File: config.mk
export PLATFORM = asap7
export DESIGN_NAME = cpu_run_ctrl
export DESIGN_NICKNAME = d
export VERILOG_FILES = /design/src/rtl/cpu_run_pkg.sv /design/src/rtl/cpu_run_ctrl.sv
export SDC_FILE = /design/constraint.sdc
export NUM_CORES = 1
export LEC_CHECK = 0
export ABC_AREA = 1
export BUFFER_PORTS_ARGS = -buffer_cell BUFx4_ASAP7_75t_R
export CAP_MARGIN = 20
export CORE_UTILIZATION = 30
export CORNER = TC
export CTS_CLUSTER_DIAMETER = 30
export DETAILED_ROUTE_END_ITERATION = 8
export GPL_ROUTABILITY_DRIVEN = 0
export PLACE_DENSITY = 0.52
export SYNTH_ARGS = -nofsm -noshare
export SYNTH_HDL_FRONTEND = slang
export SYNTH_SLANG_ARGS = --single-unit
File: constraint.sdc
# times in ps, capacitances in fF
create_clock -name clk_i -period 350 [get_ports clk_i]
set_input_delay 0 -clock clk_i [delete_from_list [all_inputs] [get_ports clk_i]]
set_output_delay 0 -clock clk_i [all_outputs]
set_load 10 [all_outputs]
File: src/rtl/cpu_run_pkg.sv
// Shared definitions for the CPU run-control sequencer: state and halt-cause
// encodings, the special instruction words it watches for, and the stop
// cause priority resolver.
package cpu_run_pkg;

    typedef enum logic [1:0] {
        ST_IDLE = 2'd0,
        ST_RUN  = 2'd1,
        ST_STEP = 2'd2,
        ST_HALT = 2'd3
    } run_state_t;

    typedef enum logic [2:0] {
        CAUSE_NONE       = 3'd0,
        CAUSE_HALT_REQ   = 3'd1,
        CAUSE_BREAKPOINT = 3'd2,
        CAUSE_EBREAK     = 3'd3,
        CAUSE_ILLEGAL    = 3'd4,
        CAUSE_STEP_DONE  = 3'd5
    } halt_cause_t;

    localparam logic [31:0] EBREAK_WORD  = 32'h0010_0073;
    localparam logic [31:0] ILLEGAL_ZERO = 32'h0000_0000;
    localparam logic [31:0] ILLEGAL_ONES = 32'hFFFF_FFFF;

    // Picks the reported cause when several stop conditions coincide.
    function automatic halt_cause_t stop_cause(input logic illegal,
                                               input logic ebreak,
                                               input logic bp_hit,
                                               input logic halt_req);
        if (illegal)       return CAUSE_ILLEGAL;
        else if (ebreak)   return CAUSE_EBREAK;
        else if (bp_hit)   return CAUSE_BREAKPOINT;
        else if (halt_req) return CAUSE_HALT_REQ;
        else               return CAUSE_NONE;
    endfunction

endpackage

File: src/rtl/cpu_run_ctrl.sv
// Run-control sequencer for the single-cycle RV32 core. Decides every cycle
// whether the instruction at pc_i executes (PC advance and register
// write-back), supports start / halt / single-step / breakpoint, halts on
// EBREAK or illegal words without executing them, and counts retired
// instructions.
module cpu_run_ctrl
    import cpu_run_pkg::*;
#(
    parameter int          CNT_W  = 32,
    parameter logic [31:0] EBREAK = EBREAK_WORD
) (
    input  logic             clk_i,
    input  logic             rst_i,
    input  logic             start_i,
    input  logic             halt_req_i,
    input  logic             step_i,
    input  logic             bp_en_i,
    input  logic [31:0]      bp_addr_i,
    input  logic [31:0]      pc_i,
    input  logic [31:0]      instr_i,
    output logic             pc_en_o,
    output logic             wb_en_o,
    output logic [1:0]       state_o,
    output logic [2:0]       halt_cause_o,
    output logic [CNT_W-1:0] retired_o
);

    run_state_t       state_q, state_d;
    halt_cause_t      cause_q, cause_d;
    logic [CNT_W-1:0] retired_q, retired_d;
    logic             bp_skip_q, bp_skip_d;

    logic             illegal;
    logic             ebreak;
    logic             bp_hit;
    logic             stop;
    halt_cause_t      stop_winner;
    logic             exec;

    // Decode stop conditions for the current instruction and decide, in the same cycle, whether it executes.
    always_comb begin
        illegal     = (instr_i == ILLEGAL_ZERO) || (instr_i == ILLEGAL_ONES);
        ebreak      = (instr_i == EBREAK);
        bp_hit      = bp_en_i && (pc_i == bp_addr_i) && !bp_skip_q;
        stop        = illegal || ebreak || bp_hit || halt_req_i;
        stop_winner = stop_cause(illegal, ebreak, bp_hit, halt_req_i);
        exec        = ((state_q == ST_RUN) || (state_q == ST_STEP)) && !stop;
        pc_en_o     = exec;
        wb_en_o     = exec;
    end

    // Next state, halt cause, retired count and breakpoint-skip flag.
    always_comb begin
        state_d   = state_q;
        cause_d   = cause_q;
        retired_d = retired_q;
        bp_skip_d = bp_skip_q;
        unique case (state_q)
            ST_IDLE: begin
                if (start_i) begin
                    state_d   = ST_RUN;
                    cause_d   = CAUSE_NONE;
                    retired_d = '0;
                end
            end
            ST_RUN: begin
                if (stop) begin
                    state_d = ST_HALT;
                    cause_d = stop_winner;
                end else begin
                    retired_d = retired_q + CNT_W'(1);
                    bp_skip_d = 1'b0;
                end
            end
            ST_STEP: begin
                state_d = ST_HALT;
                if (stop) begin
                    cause_d = stop_winner;
                end else begin
                    cause_d   = CAUSE_STEP_DONE;
                    retired_d = retired_q + CNT_W'(1);
                    bp_skip_d = 1'b0;
                end
            end
            ST_HALT: begin
                if (start_i) begin
                    state_d   = ST_RUN;
                    cause_d   = CAUSE_NONE;
                    bp_skip_d = 1'b1;
                end else if (step_i) begin
                    state_d   = ST_STEP;
                    cause_d   = CAUSE_NONE;
                    bp_skip_d = 1'b1;
                end
            end
            default: state_d = ST_IDLE;
        endcase
    end

    // State, cause, counter and skip flag registers with asynchronous clear.
    always_ff @(posedge clk_i or negedge rst_i) begin
        if (!rst_i) begin
            state_q   <= ST_IDLE;
            cause_q   <= CAUSE_NONE;
            retired_q <= '0;
            bp_skip_q <= 1'b0;
        end else begin
            state_q   <= state_d;
            cause_q   <= cause_d;
            retired_q <= retired_d;
            bp_skip_q <= bp_skip_d;
        end
    end

    assign state_o      = state_q;
    assign halt_cause_o = cause_q;
    assign retired_o    = retired_q;

endmodule
* After elaboration in Yosys (flattened, before gate mapping)
Index checks and enable logic that the tools add are counted.
** Operators by class
- Multiplexer cells :: 22
- Equality and inequality tests :: 10
- Add/subtract/negate cells :: 1
- Reduce and logical (&&, ||, !) cells :: 18
** Operator list (count)
- $mux W32 :: 2
- $pmux W32 S2 :: 1
- $add A32 B1 Y32 const B :: 1
- $eq A32 B21 Y1 const B :: 1
- $eq A32 B32 Y1 :: 1
- $eq A32 B32 Y1 const B :: 1
- $logic_not A32 Y1 :: 1
- $mux W3 :: 6
- $mux W2 :: 6
- $pmux W3 S4 :: 1
- $reduce_and A3 Y1 :: 3
- $pmux W2 S4 :: 1
- $ne A2 B2 Y1 const B :: 3
- $logic_or A1 B1 Y1 :: 5
- $eq A2 B2 Y1 const B :: 2
- $mux W1 :: 4
- $reduce_bool A2 Y1 :: 2
- $logic_and A1 B1 Y1 :: 3
- $ne A3 B3 Y1 const B :: 1
- $eq A2 B1 Y1 const B :: 1
- $logic_not A1 Y1 :: 2
- $logic_not A2 Y1 :: 1
- $pmux W1 S2 :: 1
- $reduce_or A2 Y1 :: 1
** Word-level totals
- Register bits :: 38
- Logic and storage cells :: 55
- Bits of input ports :: 102
- Output and inout port bits :: 39

* Logic depth before layout (Yosys ltp)
Gate-level depths: netlist of run 1.
- Depth after elaboration :: 8
- Gate-level depth with buffers :: 14
- Gate-level depth less buffers :: 12

* Least setup slack after synthesis of run 1
Ideal clock, no wire load.
- Path kind :: register to register
- Start point :: reg retired_q[12], in the netlist retired_o[12]
- End point :: reg retired_q[24], in the netlist retired_o[24]
- Library setup time :: 22.8 ps
- Arrival :: 300.2 ps
- Data required time :: 327.2 ps
- Stages on the path, launching flop included :: 10
- Setup slack :: 27.0 ps
- Clock period less this slack :: 323.0 ps
- Path buffers :: 0
- Path through :: DFFASRHQNx1 > INVx1 > AND3x1 > NAND3x2 > NOR2x2 > NAND2x1 > XOR2x2 > NOR2x1 > OAI21x1 > NAND2x1
** Between the ends
- Cells in the longest elaborated chain, start to end :: 3
** Ends and longest elaborated chain
- start, declared :: RTL line cpu_run_ctrl.sv:30 : logic [CNT_W-1:0] retired_q, retired_d;
- start signal, assigned :: RTL line cpu_run_ctrl.sv:110 : retired_q <= retired_d;
- $add A32 B1 Y32 :: RTL line cpu_run_ctrl.sv:71, cpu_run_ctrl.sv:81
- $mux W32 :: RTL line cpu_run_ctrl.sv:67, cpu_run_ctrl.sv:77
- $pmux W32 S2 :: RTL line cpu_run_ctrl.sv:58 : unique case (state_q)
Every way passes these cells. The select of a mux whose other input is x is not followed.
A chain may end at the register's enable or synchronous reset.

* Final worst setup path of run 1
- Start point :: reg retired_q[3], in the netlist retired_o[3]
- End point :: reg retired_q[24], in the netlist retired_o[24]
The elaborated chain is that of the path after synthesis.

==> results of run 1 <==
repair_timing:
action / 4_1_cts / 5_1_grt
gates resized for setup: 0 / 0
hold buffers: 4 / 0
endpoints found under the setup margin: 2 / 0
setup buffers: 2 / 0
hold endpoints to repair: 40 / 0
metrics by stage:
stage | hold slack (ps) | power, mW
6_report | 5.64 | 0.841
4_1_cts | 3.59 | 0.850
5_1_grt | 4.46 | 0.877
3_3_place_gp | 23.1 | 0.746
2_1_floorplan | -21.2 | 0.616
3_5_place_dp | 23.9 | 0.748
routing by layer:
metal / track usage (%) / vias to the layer above / part of all wire (%)
M6: 0 / 0 / 0
M1: - / 1836 / -
M2: 14.8 / 2321 / 40
M7: 0 / - / 0
M5: 2.38 / 0 / 5.7
M4: 3.05 / 65 / 11
M3: 12.1 / 251 / 43
logic make-up after synthesis:
family	count (synthesis)	share of synthesized area [%]
simple gates	228	40.8
buf+inv	106	9.84
compound gates	80	17.0
flops	38	25.3
xor+xnor	25	7.04
other cells	1	0.0768
final cells by class:
class | count | area, um^2
Timing Repair Buffer | 156 | 15.9
Fill cell | 976 | 108
Multi-Input combinational cell | 333 | 36.9
Inverter | 95 | 4.34
Clock buffer | 8 | 1.04
Sequential cell | 38 | 14.4
Tie cell | 38 | 1.66
Tap cell | 100 | 2.92
critical path: stages, from the launching register on:
cell and delay (ps):
DFFASRHQNx1 68, NOR2x1 24, NAND2x1 29, NOR3x2 30
NAND3x2 30, NOR2x2 26, NAND2x1 28, XOR2x2 33
NOR2x1 13, OAI21x1 14, NAND2x1 16
power by group through the flow:
stage	Sequential [mW]	Combinational, mW	Clock [mW]
2_1_floorplan	0.179	0.437	0
3_3_place_gp	0.184	0.563	0
3_5_place_dp	0.184	0.564	0
4_1_cts	0.181	0.568	0.101
5_1_grt	0.184	0.588	0.106
6_report	0.181	0.562	0.0980
registers in the layout, indices dropped and copies added (netlist names):
register      flops
bp_skip_q         1
state_o           2
halt_cause_o      3
retired_o        32
how the worst max path moves through the flow:
stage	startpoint	endpoint	slack, ps	cells past startpoint
2_1_floorplan	retired_o[12]	retired_o[24]	27	9
3_5_place_dp	retired_o[3]	retired_o[28]	19	10
5_1_grt	retired_o[3]	retired_o[24]	0.5	10
3_3_place_gp	retired_o[3]	retired_o[24]	22	10
6_report	retired_o[3]	retired_o[24]	20	10
4_1_cts	retired_o[3]	retired_o[24]	18	10
placed cells by master, fill, tap and decap left out, drive strengths merged, types with 6 or more instances in the layout:
| cell | synthesis | routed |
|---|---|---|
| BUF | 11 | 164 |
| NAND2 | 108 | 108 |
| INV | 95 | 95 |
| NOR2 | 51 | 51 |
| OAI21 | 40 | 40 |
| DFFASRHQN | 38 | 38 |
| TIEHI | 1 | 38 |
| XOR2 | 22 | 22 |
| AND2 | 13 | 13 |
| AOI21 | 13 | 13 |
| AND4 | 11 | 11 |
| OR3 | 11 | 11 |
| OAI22 | 10 | 10 |
| AND3 | 10 | 10 |
| NOR3 | 9 | 9 |
| AOI22 | 7 | 7 |
| OR4 | 7 | 7 |
| NAND3 | 6 | 6 |
synthesized netlist by cell type, types with 4 or more instances:
master,instances
OAI21x1,40
OAI22x1,10
NOR2x1,49
AND4x1,11
BUFx2,4
DFFASRHQNx1,38
OR4x1,7
AOI22x1,7
AND2x2,13
NAND2x1,87
AO21x1,5
XOR2x2,22
INVx2,13
NOR3x1,7
INVx1,82
NAND3x1,4
AOI21x1,13
OR3x1,11
AND3x1,10
NAND2x2,21
==> flow_summary.toml, run 1 <==
[floorplanning]
pin_count = 141
row_count = 50
die_w_um = 15.8
die_area_um2 = 249
coreArea_um2 = 185
die_h_um = 15.8
initial_utilization_pct = 30.7

[timing]
rsz0062_at_grt = "false"
finalHoldViolCount = 0
setup_tns_ps = 0
fmaxAchievable_mhz = 3030
period_share_pct = 94.3
setup_viol_count_final = 0
setup_ws_ps = 20.0
slew_violations = 0
layout_min_cycle_time_ps = 330
slew_headroom_pct = 44.3
tightest_slew_ps = 178
skew_ps = 3.15

[power]
seqPwrFrac_pct = 21.5
p_leak_nw = 65.0
intPower_mw = 0.389
clockPowerShare_pct = 11.7
vdd_ir_drop_max_mv = 2.80
power_density_nw_per_um2 = 10900
swShare_pct = 53.8
power_frac_comb_pct = 66.9
power.net_switching_mw = 0.452

[place]
dpl.cell_count = 754
dpl_cell_area_um2 = 75.6
port_buffers = 140
place_hpwl_um = 1100
preCtsSetupSlack_ps = 18.5

[yosys]
synthTopCellsByArea = "DFFASRHQNx1, NAND2x1, OAI21x1, NOR2x1, INVx1"
synth_top_area_cell = "DFFASRHQNx1"
ys_warn_count = 1
synth_cell_types = 34
ys.flop_type = "DFFASRHQNx1"
yosysSeqAreaShare_pct = 25.3
synth_area_per_cell_um2 = 0.119
synthesis.area_um2 = 56.9
synthCells = 478
synthArstFlopShare_pct = 100
ys_seq_elements = 38
synth.top_cell.area_share_pct = 25.3

[layout]
num_antenna_cells = 0
post-route-util_pct = 41.6
final_area_um2 = 77.1
fin_nets = 769
drive_above_1_share_pct = 36.8
syn2layout_area_growth_pct = 35.5
fin_cells = 768

[clock_tree]
cts_tree = "done"
clk_latency_ps = 56
htreeDepth = 2
cts-root-buf = "BUFx4"
clock_path_buffers = 2
cts.sinks = 38
clkTransAtPathRegs_ps = 24
cts_made_buffers = 5

[worst_setup_path]
ff2ff_setup_slack_ps = 20
critPathMaxFanout = 5
cp.required_ps = 389
path_class = "reg -> reg"
worstSetupStartpointType = "register"
crit_path_end_kind = "register"
reg2reg_depth = 10
r2r_end = "retired_o[24]"
cp.arrival_ps = 369
r2r-start = "retired_o[3]"

[worst_hold_path]
min-delay-start = "halt_req_i"
min_path_type = "in -> reg"
hold_end = "halt_cause_o[0]"
holdPathStages = 6

[job]
maxCapViolCount = 0

[routing]
num_vias = 4473
drt_first_pass_iters = 2
drtIter0Drc = 32
wl_m2_um = 517
avgViaCountPerCell = 5.82
routedWlPerCell_um = 1.69
dr_wl_m3_um = 560
wl_m4_um = 145
drc_errors = 0
ant_nets = 0
wirelength_um = 1300

[grt]
grt_max_degree = 39
track_usage_pct = 6.58
grt_overflow = 0
grt_pass1_vias = 4591
grt_pass1_wl_um = 2130

[outcome]
status = "finished, final reports clean"
Power figures use the tool's default switching activity.
==> run 2, diff against run 1 <==
Settings changed: ABC_AREA 1 to not set.
==> run 2 against run 1 <==
The run now ends with negative setup slack unresolved; synthesized cell count fell by 11%; clock skew rose by 0.18 ps; routed wire length up 21%; area after synthesis shrank 7.0%; register-to-register slack worse by 36 ps; core utilization increased by 2.9 points; maximum frequency decreased by 9.9%; non-clock buffer count rose by 40; first-iteration DRC count grew to 2.7 times the previous value; worst setup slack worse by 36 ps; clock power down 4.0%; largest power group unchanged; highest routed layer unchanged.
==> flow_summary.toml, run 2 <==
[outcome]
status = "finished, violations left"
violations = "negative setup slack"

[layout]
drive_above_1_share_pct = 44.1
num_antenna_cells = 0
fin_cells = 744
largest_reg_flops = 32
syn2layout_area_growth_pct = 44.3
final_cell_mix = "BUFx4, INVx1, BUFx3"
layout_commonest_cell = "BUFx4"
fin_nets = 750
final_area_um2 = 76.4

[clock_tree]
clkTransAtPathRegs_ps = 23
cts_tree = "done"
htreeDepth = 2
cts-root-buf = "BUFx4"
clk_latency_ps = 57
cts.sinks = 38
clock_path_buffers = 2
cts_made_buffers = 5

[worst_setup_path]
setup.worst_path.end = "retired_o[26]"
slowest_delay_ps = 72
r2r_end = "retired_o[26]"
reg2reg_depth = 7
crit_path_top_delay_cell = "OR5x2"
critPathMaxFanout = 7
crit_path_end_kind = "register"
cp.arrival_ps = 406
ff2ff_setup_slack_ps = -16
cp.required_ps = 390
r2r-start = "retired_o[1]"
worstPathCellList = "OR5x1 > OR4x1 > OR3x2 > OR5x2 > INVx2 > AND5x1 > AO21x2"
crit_start = "retired_o[1]"
path_class = "reg -> reg"
worstSetupStartpointType = "register"

[floorplanning]
coreArea_um2 = 171
die_w_um = 15.3
pin_count = 141
initial_utilization_pct = 30.9
die_h_um = 15.3
die_area_um2 = 234
row_count = 48

[grt]
grt_overflow = 0
grt_pass1_vias = 4893
grt_max_degree = 39
track_usage_pct = 8.23
grt_pass1_wl_um = 2440

[power]
p_total_mw = 0.837
p_leak_nw = 65.1
power_density_nw_per_um2 = 11000
vdd_ir_drop_max_mv = 3.24

[yosys]
ys.flop_type = "DFFASRHQNx1"
synthTopCellsByArea = "DFFASRHQNx1, INVx1, NOR2x1, OR4x1, OR3x1"
synth.top_cell.area_share_pct = 27.2
ys_seq_elements = 38
synth_most_common_cell = "INVx1"
synth_area_per_cell_um2 = 0.124
synthesis.area_um2 = 52.9
synth_cell_types = 41
yosys-top-cells-count = "INVx1, DFFASRHQNx1, NOR2x1, OR3x1, OR4x1"
yosysSeqAreaShare_pct = 27.2
synthArstFlopShare_pct = 100
synth_top_area_cell = "DFFASRHQNx1"
synthCells = 427
ys_warn_count = 1

[place]
dpl_cell_area_um2 = 74.3
port_buffers = 140
place_hpwl_um = 1300
dpl.cell_count = 724

[timing]
slew_violations = 0
setup_ws_ps = -16.1
tightest_slew_ps = 172
layout_min_cycle_time_ps = 366
period_share_pct = 105
finalHoldViolCount = 0
slew_headroom_pct = 46.4
fmaxAchievable_mhz = 2730
setup_tns_ps = -84.0
setup_viol_count_final = 10
rsz0062_at_grt = "true"
skew_ps = 3.33

[routing]
drt_first_pass_iters = 4
dr_wl_m3_um = 751
wirelength_um = 1570
drc_errors = 0
wl_m2_um = 568
avgViaCountPerCell = 6.74
num_vias = 5017
wl_m4_um = 180
ant_nets = 0
routedWlPerCell_um = 2.11
drtIter0Drc = 85

[job]
maxCapViolCount = 0

[worst_hold_path]
holdPathStages = 5
min_path_type = "in -> reg"
[run 2: cell types whose count changed in the layout (fill, tap and decap cells not counted), moves of 17 or more]
cell / before / now
NAND2x1: 87 / 10
BUFx3: 8 / 46
OAI21x1: 40 / 7
NAND2x2: 21 / 0
OR4x1: 7 / 26
NOR2x1: 49 / 32
OR2x2: 1 / 18
OR3x1: 11 / 28
[run 2: layout make-up]
type                    count  area [um^2]
clock buffers               7        0.919
well taps                  96         2.80
inverters                  74         3.27
multi-input cells         295         34.0
fillers                   911         95.1
flip-flops and latches     38         14.4
tie cells                  38         1.66
repair buffers            196         19.3
[run 2: critical path: cells and delay by family (launching register included)]
family	cells	cell delay, ps
simple gates	5	247
flops	1	65
compound gates	1	18
buf+inv	1	18
[run 2: logic make-up (layout without fill, tap and decap cells)]
group / after synthesis / in the layout / synth area share (%)
AO/OA/AOI/OAI: 93 / 93 / 24.8
XOR/XNOR: 15 / 15 / 4.55
buffers and inverters: 93 / 277 / 8.98
flip-flops: 38 / 38 / 27.2
other: 1 / 38 / 0.0826
AND/OR/NAND/NOR: 187 / 187 / 34.4
[run 2: worst min-delay path by stage]
stage	from	to	slack, ps
after floorplan	rst_i	bp_skip_q	-21
final	start_i	halt_cause_o[2]	7
after global routing	start_i	halt_cause_o[2]	7
after CTS	start_i	halt_cause_o[2]	7
after global placement	rst_i	retired_o[10]	23
after detailed placement	rst_i	retired_o[9]	23
[run 2: where the power goes]
| group | total (mW) | switching (mW) | internal, mW |
|---|---|---|---|
| combinational | 0.545 | 0.319 | 0.226 |
| clock | 0.0941 | 0.0443 | 0.0498 |
| sequential | 0.198 | 0.0339 | 0.164 |
[run 2: per-stage QoR]
step | setup WS (ps) | utilization, % | hold WS, ps
2_1_floorplan | -48.1 | - | -21.2
3_3_place_gp | -21.9 | 43.3 | 23.2
3_5_place_dp | -25.2 | 43.3 | 23.4
4_1_cts | -17.0 | 44.4 | 6.58
5_1_grt | -21.3 | 44.5 | 7.09
6_report | -16.1 | 44.5 | 6.70
[run 2: layer usage]
metal,GRT usage [%],up-vias,share of wire (%)
M1,-,1964,-
M2,17.0,2655,36
M3,16.7,331,48
M4,3.98,67,11
M5,2.43,0,4.5
M6,0,0,0
M7,0,-,0
[run 2: repair_timing]
action                                  in CTS  in global routing
resized for setup                            3                  0
pin swaps                                    7                  6
hold buffers                                 7                  0
setup buffers                                4                  2
hold endpoints to repair                    44                  0
endpoints found under the setup margin      12                 13
gates cloned                                 0                  0
==> run 3, diff against run 2 <==
--- a/config.mk
+++ b/config.mk
@@ -6,4 +6,5 @@
 export NUM_CORES = 1
 export LEC_CHECK = 0
+export ABC_CLOCK_PERIOD_IN_PS = 350
 export BUFFER_PORTS_ARGS = -buffer_cell BUFx4_ASAP7_75t_R
 export CAP_MARGIN = 20
--- a/constraint.sdc
+++ b/constraint.sdc
@@ -3,3 +3,3 @@
 set_input_delay 0 -clock clk_i [delete_from_list [all_inputs] [get_ports clk_i]]
 set_output_delay 0 -clock clk_i [all_outputs]
-set_load 10 [all_outputs]
+set_load 2 [all_outputs]
==> run 3 against run 2 <==
Routed wire length is 1.7% lower; clock power is 4.4% higher; critical endpoint unchanged; final cell count is 0.54% higher; the flow still finishes with violations (negative setup slack); global-route usage is 0.12 points lower; clock skew is 0.21 ps lower; non-clock buffer count is 3 higher; count of clock-buffer cells in the layout stayed put; sequential share of layout area is 0.12 points lower; register-to-register slack worse by 3 ps; die area stayed put.
==> flow_summary.toml, run 3 (synthesis results as in run 2) <==
[outcome]
status = "finished, violations left"
violations = "negative setup slack"

[timing]
setup_ws_ps = -19.3
period_share_pct = 106
slew_headroom_pct = 45.3
layout_min_cycle_time_ps = 369
fmaxAchievable_mhz = 2710
setup_viol_count_final = 8
rsz0062_at_grt = "true"
finalHoldViolCount = 0
skew_ps = 3.12
tightest_slew_ps = 175
slew_violations = 0

[clock_tree]
clock_path_buffers = 2
cts_made_buffers = 5
cts-root-buf = "BUFx4"
cts_tree = "done"
clkTransAtPathRegs_ps = 25
htreeDepth = 2
cts.sinks = 38
clk_latency_ps = 57

[power]
p_total_mw = 0.717
power_density_nw_per_um2 = 9330
power_frac_comb_pct = 58.9
swShare_pct = 39.0
intPower_mw = 0.437
vdd_ir_drop_max_mv = 2.28
power.net_switching_mw = 0.280
seqPwrFrac_pct = 27.4
clockPowerShare_pct = 13.7
p_leak_nw = 66.3

[layout]
multi_input_area_um2 = 34.1
final_area_um2 = 76.9
num_antenna_cells = 0
area.sequential_um2 = 14.4
largest_reg_flops = 32
layout_commonest_cell = "BUFx4"
post-route-util_pct = 44.8
final_cell_mix = "BUFx4, INVx1, BUFx3"
syn2layout_area_growth_pct = 45.2
fin_nets = 753
drive_above_1_share_pct = 44.3
fillers = 902

[grt]
grt_overflow = 0
track_usage_pct = 8.11
grt_pass1_wl_um = 2430
grt_pass1_vias = 4938
grt_max_degree = 39

[routing]
ant_nets = 0
drt_first_pass_iters = 4
num_vias = 5057
drtIter0Drc = 108
routedWlPerCell_um = 2.07
wirelength_um = 1550
drc_errors = 0
avgViaCountPerCell = 6.76

[worst_setup_path]
cp.arrival_ps = 411
path_class = "reg -> reg"
worstSetupStartpointType = "register"
cp.required_ps = 391
crit_path_end_kind = "register"
critPathMaxFanout = 7

[place]
dpl_cell_area_um2 = 74.4
place_hpwl_um = 1280
port_buffers = 140

[worst_hold_path]
min_path_type = "in -> reg"

[job]
maxCapViolCount = 0

[floorplanning]
pin_count = 141
initial_utilization_pct = 30.9
die_w_um = 15.3
coreArea_um2 = 171
die_h_um = 15.3
die_area_um2 = 234
row_count = 48
## run 3: cell count changes in the layout (fill, tap and decap cells not counted), sizes merged
cell  previous run  this run
INV             74        75
BUF            203       206
## run 3: worst paths after layout
check | endpoint | cells past startpoint | startpoint | slack (ps)
min in group asynchronous | retired_o[9] | 3 | rst_i | 10
worst max register to register | retired_o[26] | 7 | retired_o[1] | -19
max in group asynchronous | retired_o[29] | 3 | rst_i | 303
worst min register to register | bp_skip_q | 1 | bp_skip_q | 61
worst max-delay path | retired_o[26] | 7 | retired_o[1] | -19
worst min-delay path | halt_cause_o[2] | 5 | start_i | 7
## run 3: through the flow
step | setup TNS, ps | setup WS [ps] | hold WS (ps) | std cells
floorplan | -272 | -47.7 | -21.2 | 464
global placement | -63.0 | -16.3 | 23.4 | 726
detailed placement | -104 | -23.5 | 23.4 | 726
CTS | -79.5 | -16.8 | 5.57 | 744
global route | -164 | -24.1 | 6.13 | 748
finish | -103 | -19.3 | 7.07 | 748
## run 3: per-layer routing
metal / routed length [um] / global-route usage (%) / share of wire, % / vias to the layer above
M4: 188 / 3.59 / 12 / 60
M3: 707 / 15.9 / 46 / 332
M1: - / - / - / 1971
M7: 0 / 0 / 0 / -
M2: 574 / 17.6 / 37 / 2694
M5: 75 / 2.52 / 4.9 / 0
M6: 0 / 0 / 0 / 0
## run 3: cell type report
type | instances | share of cell area (%)
clock buffer | 7 | 1.20
clock inverter | 1 | 0.0949
inverter | 74 | 4.23
multi-input combinational | 295 | 44.4
sequential | 38 | 18.7
tap | 96 | 3.64
tie | 38 | 2.16
timing repair buffer | 199 | 25.6
## run 3: repair_timing
action	in CTS	in global routing
gates resized for setup	3	6
setup buffers	3	4
setup endpoints to repair	10	14
endpoints found under the hold margin	44	0
pin swaps	11	13
hold buffers	7	0
## run 3: critical path, stage by stage, from the launching register on
cell and delay [ps]:
DFFASRHQNx1 64, OR5x1 55, OR4x1 48, OR3x2 41
OR5x2 65, INVx2 18, AND5x1 40, AO21x2 18
## run 3: power by group through the flow
stage	Combinational (mW)	Sequential (mW)	Clock [mW]
floorplan	0.231	0.211	0
global placement	0.415	0.200	0
detailed placement	0.416	0.200	0
CTS	0.420	0.197	0.0993
global route	0.443	0.200	0.104
finish	0.422	0.197	0.0982
